### src/rtl/keypad_debouncer_if.sv
// rtl/keypad_debouncer_if.sv - keypad line and conditioned key output bundle
interface keypad_debouncer_if;
    logic [11:0] keys;
    logic [3:0]  button;
    logic        bstate;
    logic        readInput;
    logic        keyStrobe;
    logic        chordErr;

    modport master (
        output keys,
        input  button, bstate, readInput, keyStrobe, chordErr
    );

    modport slave (
        input  keys,
        output button, bstate, readInput, keyStrobe, chordErr
    );
endinterface

### src/rtl/keypad_debouncer.sv
// rtl/keypad_debouncer.sv - 12-key debouncer/encoder with chord rejection; KEYPAD_REPEAT_EN adds auto-repeat
module keypad_debouncer #(
    parameter int DEBOUNCE_CYCLES = 12000,
    parameter int REPEAT_CYCLES   = 6000000
) (
    input  logic               hwclk,
    input  logic               reset,
    keypad_debouncer_if.slave  kp
);
    localparam int CW = $clog2(DEBOUNCE_CYCLES + 1);

    typedef enum logic [2:0] {IDLE, PRESS_DB, HELD, RELEASE_DB, TRAIL} state_t;

    state_t        state, state_nxt;
    logic [11:0]   sync1, ks, ks_prev;
    logic [CW-1:0] cnt;
    logic [11:0]   key_pat, key_pat_nxt;
    logic          chord_lock, chord_lock_nxt;
    logic [3:0]    button_r, button_nxt;
    logic          bstate_r, bstate_nxt;
    logic          read_r, read_nxt;
    logic          strobe_r, strobe_nxt;
    logic          chord_r, chord_nxt;
    logic          ks_none, ks_single, reach;
    logic [3:0]    ks_code;

`ifdef KEYPAD_REPEAT_EN
    localparam int RW = $clog2(REPEAT_CYCLES + 1);
    logic [RW-1:0] rpt, rpt_nxt;
`endif

    assign kp.button    = button_r;
    assign kp.bstate    = bstate_r;
    assign kp.readInput = read_r;
    assign kp.keyStrobe = strobe_r;
    assign kp.chordErr  = chord_r;

    // Two-flop synchronizer plus stability counter that restarts on any ks change
    always_ff @(posedge hwclk) begin
        if (reset) begin
            sync1   <= '0;
            ks      <= '0;
            ks_prev <= '0;
            cnt     <= '0;
        end else begin
            sync1   <= kp.keys;
            ks      <= sync1;
            ks_prev <= ks;
            if (ks != ks_prev)
                cnt <= '0;
            else if (cnt != CW'(DEBOUNCE_CYCLES))
                cnt <= cnt + 1'b1;
        end
    end

    // Pattern classification and key encoding of the synchronized lines
    always_comb begin
        ks_none   = (ks == '0);
        ks_single = !ks_none && ((ks & (ks - 12'd1)) == '0);
        // Fires only on the cycle the counter steps onto its limit, so a
        // saturated counter never re-triggers and a ks change always wins.
        reach     = (ks == ks_prev) && (cnt == CW'(DEBOUNCE_CYCLES - 1));
        ks_code   = 4'hF;
        for (int k = 0; k < 12; k++)
            if (ks[k]) ks_code = 4'(k);
    end

    // State and output registers
    always_ff @(posedge hwclk) begin
        if (reset) begin
            state      <= IDLE;
            key_pat    <= '0;
            chord_lock <= 1'b0;
            button_r   <= 4'hF;
            bstate_r   <= 1'b0;
            read_r     <= 1'b0;
            strobe_r   <= 1'b0;
            chord_r    <= 1'b0;
`ifdef KEYPAD_REPEAT_EN
            rpt        <= '0;
`endif
        end else begin
            state      <= state_nxt;
            key_pat    <= key_pat_nxt;
            chord_lock <= chord_lock_nxt;
            button_r   <= button_nxt;
            bstate_r   <= bstate_nxt;
            read_r     <= read_nxt;
            strobe_r   <= strobe_nxt;
            chord_r    <= chord_nxt;
`ifdef KEYPAD_REPEAT_EN
            rpt        <= rpt_nxt;
`endif
        end
    end

    // Next-state and next-output decode
    always_comb begin
        state_nxt      = state;
        key_pat_nxt    = key_pat;
        chord_lock_nxt = chord_lock;
        button_nxt     = button_r;
        bstate_nxt     = bstate_r;
        read_nxt       = read_r;
        strobe_nxt     = 1'b0;
        chord_nxt      = 1'b0;
`ifdef KEYPAD_REPEAT_EN
        rpt_nxt        = '0;
`endif
        case (state)
            // IDLE shares the press path so a pattern that settled while
            // passing through TRAIL/IDLE is still accepted on time.
            IDLE, PRESS_DB: begin
                if (ks_none) begin
                    state_nxt      = IDLE;
                    chord_lock_nxt = 1'b0;
                end else if (reach && ks_single && !chord_lock) begin
                    state_nxt   = HELD;
                    key_pat_nxt = ks;
                    button_nxt  = ks_code;
                    bstate_nxt  = 1'b1;
                    read_nxt    = 1'b1;
                    strobe_nxt  = 1'b1;
                end else if (reach && !ks_single) begin
                    // A rejected chord locks out acceptance until all keys lift
                    state_nxt      = PRESS_DB;
                    chord_nxt      = 1'b1;
                    chord_lock_nxt = 1'b1;
                end else begin
                    state_nxt = PRESS_DB;
                end
            end
            HELD: begin
                if (ks != key_pat) begin
                    state_nxt = RELEASE_DB;
                end else begin
`ifdef KEYPAD_REPEAT_EN
                    if (rpt == RW'(REPEAT_CYCLES - 1))
                        strobe_nxt = 1'b1;
                    else
                        rpt_nxt = rpt + 1'b1;
`endif
                end
            end
            RELEASE_DB: begin
                if (ks == key_pat) begin
                    state_nxt = HELD;
                end else if (ks_none && reach) begin
                    state_nxt  = TRAIL;
                    bstate_nxt = 1'b0;
                end
            end
            TRAIL: begin
                state_nxt = IDLE;
                read_nxt  = 1'b0;
            end
            default: state_nxt = IDLE;
        endcase
    end
endmodule

### src/flat_wrapper.sv
// flat-port wrapper written by rule: the top's interface ports become plain ports
module keypad_debouncer_flat 
#(
    parameter int DEBOUNCE_CYCLES = 12000,
    parameter int REPEAT_CYCLES   = 6000000
)
  (hwclk, reset, kp_keys, kp_button, kp_bstate, kp_readInput, kp_keyStrobe, kp_chordErr);
  keypad_debouncer_if kp_i ();
  input  logic hwclk;
  input  logic reset;
  input wire logic [$bits(kp_i.keys)-1:0] kp_keys;
  output wire logic [$bits(kp_i.button)-1:0] kp_button;
  output wire logic [$bits(kp_i.bstate)-1:0] kp_bstate;
  output wire logic [$bits(kp_i.readInput)-1:0] kp_readInput;
  output wire logic [$bits(kp_i.keyStrobe)-1:0] kp_keyStrobe;
  output wire logic [$bits(kp_i.chordErr)-1:0] kp_chordErr;
  assign kp_i.keys = kp_keys;
  assign kp_button = kp_i.button;
  assign kp_bstate = kp_i.bstate;
  assign kp_readInput = kp_i.readInput;
  assign kp_keyStrobe = kp_i.keyStrobe;
  assign kp_chordErr = kp_i.chordErr;
  keypad_debouncer #(.DEBOUNCE_CYCLES(DEBOUNCE_CYCLES), .REPEAT_CYCLES(REPEAT_CYCLES)) u_core (.hwclk(hwclk), .reset(reset), .kp(kp_i));
endmodule
### config.mk
export PLATFORM = ihp-sg13g2
export DESIGN_NAME = keypad_debouncer_flat
export DESIGN_NICKNAME = d
export VERILOG_FILES = /design/src/rtl/keypad_debouncer_if.sv /design/src/rtl/keypad_debouncer.sv /design/src/flat_wrapper.sv
export SDC_FILE = /design/constraint.sdc
export NUM_CORES = 1
export LEC_CHECK = 0
export ABC_AREA = 1
export BUFFER_PORTS_ARGS = -buffer_cell sg13g2_buf_2
export CAP_MARGIN = 0
export CELL_PAD_IN_SITES_DETAIL_PLACEMENT = 2
export CELL_PAD_IN_SITES_GLOBAL_PLACEMENT = 2
export CORE_ASPECT_RATIO = 1.1
export CORE_MARGIN = 20
export CORE_UTILIZATION = 37
export CTS_CLUSTER_DIAMETER = 200
export DETAILED_ROUTE_END_ITERATION = 12
export PLACE_DENSITY_LB_ADDON = 0.1
export SLEW_MARGIN = 40
export SYNTH_ARGS = -nofsm -noshare
export SYNTH_HDL_FRONTEND = slang
export SYNTH_SLANG_ARGS = --single-unit
### constraint.sdc
create_clock -name hwclk -period 1.4 [get_ports hwclk]
set_clock_uncertainty 0.15 [all_clocks]
set_input_delay 0.07 -clock hwclk [delete_from_list [all_inputs] [get_ports hwclk]]
set_output_delay 0.07 -clock hwclk [all_outputs]
set_load 0.01 [all_outputs]
* Word level (Yosys, flattened, before mapping) *
Index checks and enable logic that the tools add are counted.

cells by class
  add/sub/neg operators = 2
  equality and inequality tests = 17
  multiplexer cells = 29
  bitwise gates (word level) = 3
  reduce and logical (&&, ||, !) cells = 24

operator list
  cell                                                    count
  two-way mux 4 bit                                       12
  == test 12 bit                                          2
  logical NOT 12 bit                                      2
  inequality test 12 bit                                  2
  adder 14 x 1 -> 14 bit (second input constant)          1
  == test 14 bit (second input constant)                  1
  inequality test 14 bit (second input constant)          1
  bitwise AND 12 bit                                      1
  two-way mux 3 bit                                       4
  subtractor 12 x 1 -> 12 bit (second input constant)     1
  two-way mux 1 bit                                       9
  one-hot mux 3 bit (3 select lines)                      1
  AND reduction 3 bit                                     3
  inequality test 2 x 1 -> 1 bit (second input constant)  4
  == test 3 x 2 -> 1 bit (second input constant)          2
  logical AND 1 bit                                       6
  nonzero test 2 bit                                      3
  AND reduction 5 bit                                     1
  inequality test 2 bit (second input constant)           2
  one-hot mux 1 bit (2 select lines)                      2
  OR reduction 2 bit                                      2
  OR reduction 4 bit                                      1
  == test 3 x 1 -> 1 bit (second input constant)          1
  == test 3 bit (second input constant)                   1
  other kinds (7)                                         10

word-level totals
  register bits = 74
  output and inout port bits = 8

* Longest topological paths before layout *
Gate-level depths: netlist (run 1).

  depth in word-level cells = 12
  mapped depth = 13
  gate-level depth less buffers = 12

* Worst setup path after synthesis (run 1) *
Ideal clock, no wire load.

  path kind = register to register
  start = register u_core.ks[6]
  end = register u_core.key_pat[10]
  data arrival time = 1.136 ns
  path slack = -0.008 ns
  stages on the path, launching flop included = 12
  buffers on the path = 2
  clock period less this slack = 1.408 ns
  cell sequence = dfrbpq_1 -> nor2_1 -> nand2_2 -> nor2_2 -> a21oi_1 -> nor2_1 -> nor2b_2 -> nand3_1 -> buf_4 -> buf_8 -> o21ai_1 -> a21oi_1

between the ends
  word-level cells in the longest chain between the ends = 7
  elaborated cells between the ends (all ways) = 12

RTL lines
  item                               line                     RTL
  from (decl)                        keypad_debouncer.sv:15   logic [11:0] sync1, ks, ks_prev;
  from (signal assigned)             keypad_debouncer.sv:47   ks <= sync1;
  subtractor 12 x 1 -> 12 bit        keypad_debouncer.sv:59   ks_single = !ks_none && ((ks & (ks - 12'd1)) == '0);
  bitwise AND 12 bit                 keypad_debouncer.sv:59
  logical NOT 12 bit                 keypad_debouncer.sv:59
  logical AND 1 bit                  keypad_debouncer.sv:59
  logical AND 1 bit (2 in series)    keypad_debouncer.sv:117  end else if (reach && ks_single && !chord_lock) begin
  AND reduction 3 bit (no line) (*)  -
  to (signal assigned)               keypad_debouncer.sv:84   key_pat <= key_pat_nxt;
  to (decl)                          keypad_debouncer.sv:17   logic [11:0] key_pat, key_pat_nxt;

Mark *: on every way between the ends. The rest lies on a longest branch, timed or not.
A chain may end at the register's enable or synchronous reset.

* Final worst setup path (run 1) *
  start = register u_core.ks[3]
  end = register u_core.key_pat[9]

The elaborated chain is that of the path after synthesis.

==> results.toml, run 1 <==
[status]
status = "finished with violations"
violations = "fanout limit, setup timing"

[drt]
wl_um = 16080
vias = 3203
wire_per_inst_um = 25.98
viasPerCell = 5.174
drtPass1Iterations = 4
drt_iter0_markers = 152
drc_errors = 0
drt.antenna.violating_nets = 0

[run]
cap_violations = 0

[timing]
drv_fanout = 1
tightest_slew_ps = 217.3
max_freq_mhz = 576.7
timing.final.ws_setup_ps = -334.0
final-hold-violation-count = 0
finalCritPeriodShare = 1.239
setup_tns_ps = -7136
rsz0062_at_grt = "true"
setup_violations = 38
min_period_ps = 1734
relSlewSlack = 0.9133
finalMaxSlewViolations = 0

[global_routing]
grt_first_pass_wirelength_um = 22420
grt_antenna_before_repair = 0
first_global_vias = 3353
grt_use_total = 0.06904
grt_max_degree = 17
grt-ovfl-total = 0

[synth]
yosysSeqAreaShare = 0.5773
syn_inst = 375
ys_warn_count = 1
synth_area_leaders = "dfrbpq_1 (58%), nor2_1 (5.4%), xnor2_1 (5.1%)"
synth_top_area_frac = 0.5773
synth.ff_latch_count = 74
synth.avg_cell_area_um2 = 16.75
yosysUniqueCellTypes = 27
synthesis.area_um2 = 6280
synth_largest_area_cell = "dfrbpq_1"

[cts]
clk_pin_slew_ps = 40
clock-root-buffer = "buf_4"
cts_tree = "built"
clock_path_buffers = 2
clkSinkCount = 74
clk_latency_ps = 330
htreeDepth = 4
cts_buffers = 17

[worst_setup_path]
cp-start-kind = "register"
rrSetupSlack_ps = -330
crit_chain = "nor2_2 -> nand2_2 -> nor2_2 -> nor2_1 -> nor2_1 -> nand2_2 -> nor2b_2 -> nand3_1 -> buf_2 -> buf_8 -> buf_8 -> o21ai_1 -> a21oi_1"
cp_max_fo = 7
cp_data_arrival_time_ps = 1790
path_buf_inv = 3
timing.rr.start = "u_core.ks[3]"
startpoint = "u_core.ks[3]"
crit_path_end = "u_core.key_pat[9]"
worstReg2RegEnd = "u_core.key_pat[9]"
critPathTopFamily = "simple AND/OR/NAND/NOR gates"
crit_path_end_kind = "register"
slowest_delay_ps = 220
worstPathRequired_ps = 1460
path_depth = 13
path_class = "reg2reg"
ff2ff_path_depth = 13
slowest_stage = "dfrbpq_2"

[placed_design]
dp_hpwl_um = 9648
post-place-ws_ps = -231.9
numPortBuffers = 21
placed_area_um2 = 7595
gp_congestion = 0.4831

[pwr]
power_density_nw_per_um2 = 536.8
irDropWorstVdd_v = 0.01441
leakagePower_uw = 0.5064

[floorplan]
io_pins = 22
die_x_um = 164.2
core_area_um2 = 16380
die_area_um2 = 29010
die_y_um = 176.6
start_util = 0.3833
std_cell_rows = 35
nWellTaps = 0

[cells_and_area]
final_cell_area_um2 = 8881
layout_commonest_cell = "buf_1"
final_cell_mix = "buf_1 (101), tiehi (74), dfrbpq_1 (62), inv_1 (46), buf_2 (36)"
nNetsFinal = 629
syn_to_final_growth_pct = 41.43
layout-drive-gt1-share = 0.2246
nFillCells = 1037
diodes = 0

[worst_hold_path]
worstHoldPathType = "reg2reg"
[sequential cells by signal, summed over array words and instances, names as in the netlist, 3 cells and up]
signal            count
u_core.ks_prev       12
u_core.kp.button      4
u_core.key_pat       12
u_core.sync1         12
u_core.state          3
u_core.ks            12
u_core.cnt           14
[through the flow]
step	total power, uW	utilization	instances	hold slack [ps]
floorplan	3079	-	448	10.13
global route	4942	0.5421	619	91.39
finish	4767	0.5421	619	109.5
detailed placement	3175	0.4636	551	76.01
CTS	4717	0.5251	602	93.07
global placement	3165	0.4636	551	73.54
[cell usage after synthesis]
cell type  instances
tiehi              1
nand2b_1           2
nor3_2             2
nand3_1           12
buf_1              7
nor2b_2            1
nand2_2            3
nor2_1            47
nor2b_1           30
inv_1             44
a21oi_2            4
nand3b_1           2
nor2_2             4
o21ai_1           23
buf_8              3
nor4_1             4
a21oi_1           26
xnor2_1           22
nand2_1           40
nor3_1            14
and3_1             1
inv_2              2
nand4_1            2
dfrbpq_1          74
xor2_1             1
buf_4              3
and2_1             1
[logic make-up (layout without fill, tap and decap cells)]
logic type	count (synthesis)	after routing	share of synthesized area
AND/OR/NAND/NOR	165	165	0.2216
AO/OA/AOI/OAI	53	53	0.08003
XOR/XNOR	23	23	0.05316
other	1	74	0.001156
flip-flops	74	74	0.5773
buffers and inverters	59	230	0.06674
[power breakdown]
group	switching, uW	internal [uW]	total, uW
logic	203	156	359
registers	17.8	2890	2910
clock network	624	874	1500
total	844	3920	4770
[worst min path at each step]
stage / start / end / slack [ps] / depth (start not counted)
final: u_core.sync1[11] / u_core.ks[11] / 110 / 1
after global routing: kp_keys[10] / u_core.sync1[10] / 90 / 3
after CTS: kp_keys[8] / u_core.sync1[8] / 90 / 3
after detailed placement: kp_keys[6] / u_core.sync1[6] / 80 / 2
after global placement: kp_keys[4] / u_core.sync1[4] / 70 / 2
after floorplan: kp_keys[0] / u_core.sync1[0] / 10 / 1
[layout make-up]
class                           count  area, um^2  area share
Clock buffer                       17       391.9     0.04413
Clock inverter                      6       32.66    0.003677
Inverter                           46       272.2     0.03064
Multi-Input combinational cell    241        2457      0.2766
Sequential cell                    74        3647      0.4106
Tie cell                           74       537.1     0.06047
Timing Repair Buffer              161        1544      0.1739
[metal layers]
layer,vias up,routed length [um],global-route usage
Metal1,1657,-,-
Metal3,48,5407,0.08750
Metal2,1496,10300,0.2015
Metal5,-,31,0
Metal4,2,341,0
[repair_timing]
action | 4_1_cts | 5_1_grt
hold endpoints to repair | 41 | 0
pin swaps | 22 | 26
setup endpoints to repair | 38 | 38
hold buffers | 13 | 0
gates resized for setup | 52 | 34
setup buffers | 15 | 33
No activity file was read; power rests on OpenSTA's default activity.
==> inputs of run 2 (changes only) <==
Settings changed: PLACE_DENSITY from default to 0.82, PLACE_DENSITY_LB_ADDON 0.1 to default, SLEW_MARGIN 40 to default.
==> run 2 against run 1 <==
The run still ends with fanout limit, setup timing unresolved. Maximum frequency fell by 4.1%. Clock-buffer cell count did not move. Sequential share of layout area fell by 0.33 points. Die area did not move. Via count rose by 6.2%. Worst setup slack got worse by 73 ps. Combinational power rose by 11%. Final area rose by 0.90%. Flip-flop and latch count did not move. Critical endpoint is now u_core.key_pat[5]. Largest cell class unchanged. Highest routed layer is now Metal4.
==> results.toml, run 2 (synthesis gave the netlist of run 1 again) <==
[drt]
top_layer_used = "Metal4"
viasPerCell = 5.494
drt_iter0_markers = 236
drc_errors = 0
drt.antenna.violating_nets = 0
wl_metal2_um = 12200
wl_um = 18740
route.metal3.wl_um = 5663
vias = 3401
dr_wl_metal4_um = 871
drtPass1Iterations = 4
wire_per_inst_um = 30.27

[pwr]
p_int_uw = 3939
swShare = 0.1856
p_seq_frac = 0.602
power.total_uw = 4837
leakagePower_uw = 0.5090
power_density_nw_per_um2 = 539.7
irDropWorstVdd_v = 0.01109
clkPwrFrac = 0.316
combPwrFrac = 0.082
p_sw_uw = 897.7

[timing]
rsz0062_at_grt = "true"
tightest_slew_ps = 211.2
finalMaxSlewViolations = 0
finalCritPeriodShare = 1.291
timing.final.ws_setup_ps = -407.5
max_freq_mhz = 553.3
min_period_ps = 1807
relSlewSlack = 0.9158
setup_violations = 38
drv_fanout = 1
final-hold-violation-count = 0

[global_routing]
grt_use_total = 0.07058
grt_antenna_before_repair = 0
grt-ovfl-total = 0
grt_first_pass_wirelength_um = 22640
grt_max_degree = 17
first_global_vias = 3283

[worst_setup_path]
cp_max_fo = 6
cp-start-kind = "register"
crit_chain = "xnor2_1 -> nand2_1 -> nor2_2 -> nand3_1 -> buf_1 -> nor3_2 -> nand3_1 -> buf_4 -> buf_1 -> o21ai_1 -> a21oi_1"
crit_path_end_kind = "register"
cp_data_arrival_time_ps = 1870
slowest_stage = "dfrbpq_2"
worstPathRequired_ps = 1470
slowest_delay_ps = 220
path_buf_inv = 3
path_class = "reg2reg"
critPathTopFamily = "simple AND/OR/NAND/NOR gates"

[cells_and_area]
layout_commonest_cell = "buf_1"
largest_reg_flops = 14
final_cell_mix = "buf_1 (95), tiehi (74), dfrbpq_1 (60), inv_1 (44), buf_2 (40)"
layout-drive-gt1-share = 0.2601
final_cell_area_um2 = 8961
syn_to_final_growth_pct = 42.70
nNetsFinal = 629
top_register = "u_core.cnt"
diodes = 0
nFillCells = 1000

[cts]
clk_pin_slew_ps = 40
clock_path_buffers = 2
clkSinkCount = 74
clock-root-buffer = "buf_4"
htreeDepth = 4
clk_latency_ps = 340
cts_buffers = 17
cts_tree = "built"

[status]
status = "finished with violations"
violations = "fanout limit, setup timing"

[floorplan]
die_area_um2 = 29010
std_cell_rows = 35
nWellTaps = 0
die_y_um = 176.6
start_util = 0.3833
core_area_um2 = 16380
die_x_um = 164.2
io_pins = 22

[placed_design]
gp_congestion = 0.4840
dp_hpwl_um = 10030
placed_area_um2 = 7546
numPortBuffers = 21

[run]
cap_violations = 0

[worst_hold_path]
worstHoldPathType = "reg2reg"
[run 2: cell count changes in the layout (fill, tap and decap cells not counted), moves of 3 or more]
cell	before	now
inv_2	3	6
nand2_2	11	17
buf_1	101	95
nand2_1	32	26
buf_2	36	40
[run 2: final timing paths]
path,to,slack [ps],start,cells past startpoint
setup / recovery,u_core.key_pat[5],-410,u_core.ks[2],11
hold reg to reg,u_core.ks[11],110,u_core.sync1[11],1
setup reg to reg,u_core.key_pat[5],-410,u_core.ks[2],11
hold / removal,u_core.ks[11],110,u_core.sync1[11],1
[run 2: per-stage QoR]
stage | std cells | hold WS (ps) | setup WS (ps) | util | setup TNS [ps]
after floorplan | 448 | 10.13 | 8.506 | - | 0
after global placement | 545 | 73.01 | -136.5 | 0.4606 | -2581
after detailed placement | 545 | 75.38 | -196.0 | 0.4606 | -3563
after CTS | 592 | 90.15 | -114.0 | 0.5172 | -1953
after global routing | 619 | 86.51 | -466.4 | 0.5470 | -11940
final | 619 | 105.7 | -407.5 | 0.5470 | -9597
[run 2: power groups by stage]
stage / combinational (uW) / sequential (uW) / clock [uW]
after CTS: 295 / 2910 / 1500
after floorplan: 147 / 2930 / 0
final: 398 / 2910 / 1530
after global routing: 426 / 2910 / 1630
after global placement: 229 / 2930 / 0
after detailed placement: 240 / 2930 / 0
[run 2: timing repair]
item | CTS | global route
hold buffers | 14 | 0
hold endpoints to repair | 44 | 0
resized for setup | 46 | 60
setup buffers | 10 | 32
setup endpoints to repair | 38 | 38
pin swaps | 16 | 25
[run 2: layout make-up]
type | count | area (um^2) | area share
inverter | 46 | 272.2 | 0.03037
clock inverter | 6 | 32.66 | 0.003644
multi-input combinational | 241 | 2518 | 0.2810
tie | 74 | 537.1 | 0.05993
sequential | 74 | 3651 | 0.4074
timing repair buffer | 161 | 1559 | 0.1739
clock buffer | 17 | 391.9 | 0.04373
[run 2: routing by layer]
| layer | global-route usage | vias to the layer above |
|---|---|---|
| Metal5 | 0 | - |
| Metal3 | 0.08347 | 114 |
| Metal1 | - | 1657 |
| Metal4 | 0 | 0 |
| Metal2 | 0.2136 | 1630 |
==> inputs of run 3 (changes only) <==
Settings changed: CORE_UTILIZATION 37 to 41, PLACE_DENSITY 0.82 to 0.86, SETUP_SLACK_MARGIN from default to 0.15.
Clock period 1.4 ns to 1.8 ns, I/O delays scaled along.
==> run 3 against run 2 <==
The run ends with fanout limit unresolved. Clock-buffer cell count unchanged. Final area decreased by 8.5%. Die area decreased by 7.5%. Routed wire length decreased by 14%. Critical endpoint is now u_core.key_pat[7]. Largest power group unchanged.
==> results.toml, run 3 (synthesis gave the netlist of run 1 again) <==
[status]
status = "finished with violations"
violations = "fanout limit"

[timing]
max_freq_mhz = 569.0
final-hold-violation-count = 0
relSlewSlack = 0.8818
min_period_ps = 1758
rsz0062_at_grt = "true"
finalMaxSlewViolations = 0
finalCritPeriodShare = 0.9764
timing.final.ws_setup_ps = 42.45
tightest_slew_ps = 296.3
setup_violations = 0
drv_fanout = 1
hold_slack_ps = 112.0

[placed_design]
dp_hpwl_um = 8873
placed_area_um2 = 6985
post-place-ws_ps = 59.86
gp_congestion = 0.4788
numPortBuffers = 21

[worst_hold_path]
worstHoldStart = "u_core.sync1[0]"
worstHoldPathType = "reg2reg"

[cells_and_area]
layout_commonest_cell = "tiehi"
nFillCells = 917
final_cell_area_um2 = 8197
largest_reg_flops = 14
syn_to_final_growth_pct = 30.54
diodes = 0
multiInputGateArea_um2 = 2317
top_register = "u_core.cnt"
seqCellArea_um2 = 3651
layout-drive-gt1-share = 0.1839
final_cell_mix = "tiehi (74), dfrbpq_1 (60), buf_1 (59), inv_1 (47), nor2_1 (38)"
nNetsFinal = 570

[global_routing]
grt_first_pass_wirelength_um = 20430
grt_max_degree = 17
grt_use_total = 0.06856
first_global_vias = 3053
grt-ovfl-total = 0
grt_antenna_before_repair = 0

[floorplan]
nWellTaps = 0
start_util = 0.4281
die_area_um2 = 26830
die_x_um = 158
std_cell_rows = 33
die_y_um = 169.8
io_pins = 22
core_area_um2 = 14670

[drt]
drc_errors = 0
viasPerCell = 5.495
route.metal3.wl_um = 5222
wire_per_inst_um = 28.89
wl_metal2_um = 10350
dr_wl_metal4_um = 586
wl_um = 16180
drt.antenna.violating_nets = 0
drtPass1Iterations = 4
vias = 3077
drt_iter0_markers = 141

[pwr]
irDropWorstVdd_v = 0.006272
swShare = 0.1722
p_seq_frac = 0.620
p_sw_uw = 630.3
combPwrFrac = 0.065
p_int_uw = 3029
leakagePower_uw = 0.4372
clkPwrFrac = 0.315
power_density_nw_per_um2 = 446.4

[worst_setup_path]
startpoint = "u_core.ks[2]"
cp-start-kind = "register"
cp_data_arrival_time_ps = 1820
path_class = "reg2reg"
crit_path_end_kind = "register"
cp_max_fo = 8
worstPathRequired_ps = 1860
timing.rr.start = "u_core.ks[2]"

[cts]
clock-root-buffer = "buf_4"
htreeDepth = 4
clock_path_buffers = 2
cts_tree = "built"
clk_pin_slew_ps = 40
clk_latency_ps = 350
clkSinkCount = 74
cts_buffers = 17

[run]
cap_violations = 0
[run 3: cell types whose count changed in the layout (fill, tap and decap cells not counted), sizes merged]
cell / previous run / this run
buf: 164 / 106
dlygate4sd3: 14 / 13
[run 3: power groups by stage]
stage / sequential [uW] / clock, uW / combinational [uW]
5_1_grt: 2270 / 1260 / 261
3_5_place_dp: 2290 / 0 / 155
6_report: 2270 / 1150 / 239
2_1_floorplan: 2280 / 0 / 114
4_1_cts: 2270 / 1150 / 185
3_3_place_gp: 2280 / 0 / 150
[run 3: path summary, 6_finish.rpt]
path / to / slack (ps) / cells past startpoint
hold / removal: u_core.ks[0] / 110 / 1
setup / recovery: u_core.key_pat[7] / 40 / 11
hold reg to reg: u_core.ks[0] / 110 / 1
setup reg to reg: u_core.key_pat[7] / 40 / 11
[run 3: critical path, cell delays in order, from the launching register on]
cell      delay (ps)
dfrbpq_2         230
nor2_2           120
nand2_2          120
nor2_2           140
a21oi_2          100
nor2_2            50
nor2b_2          110
nand3_1          130
buf_4            150
buf_8            100
o21ai_1          160
a21oi_1           70
[run 3: final cells by class]
class,instances,share of cell area
Clock buffer,17,0.04781
Clock inverter,6,0.003984
Inverter,46,0.03165
Multi-Input combinational cell,241,0.2826
Sequential cell,74,0.4453
Tie cell,74,0.06552
Timing Repair Buffer,102,0.1231
[run 3: timing repair]
| item | 4_1_cts | 5_1_grt |
|---|---|---|
| endpoints found under the setup margin | 15 | 26 |
| endpoints found under the hold margin | 21 | 0 |
| gates resized for setup | 18 | 33 |
| pin swaps | 7 | 24 |
| gates cloned | 0 | 0 |
| setup buffers | 15 | 34 |
| hold buffers | 13 | 0 |
[run 3: stage by stage]
stage	power (uW)	TNS (ps)	utilization	cells
after floorplan	2394	0	-	448
after global placement	2435	0	0.4762	475
after detailed placement	2441	0	0.4762	475
after CTS	3603	0	0.5316	526
after global routing	3787	-137.1	0.5588	560
final	3659	0	0.5588	560
[run 3: routing by layer]
| metal | GRT usage | vias up | share of wire |
|---|---|---|---|
| Metal1 | - | 1540 | - |
| Metal2 | 0.1997 | 1454 | 0.64 |
| Metal3 | 0.08602 | 80 | 0.32 |
| Metal4 | 0.001014 | 3 | 0.036 |
| Metal5 | 0 | - | 0.0011 |
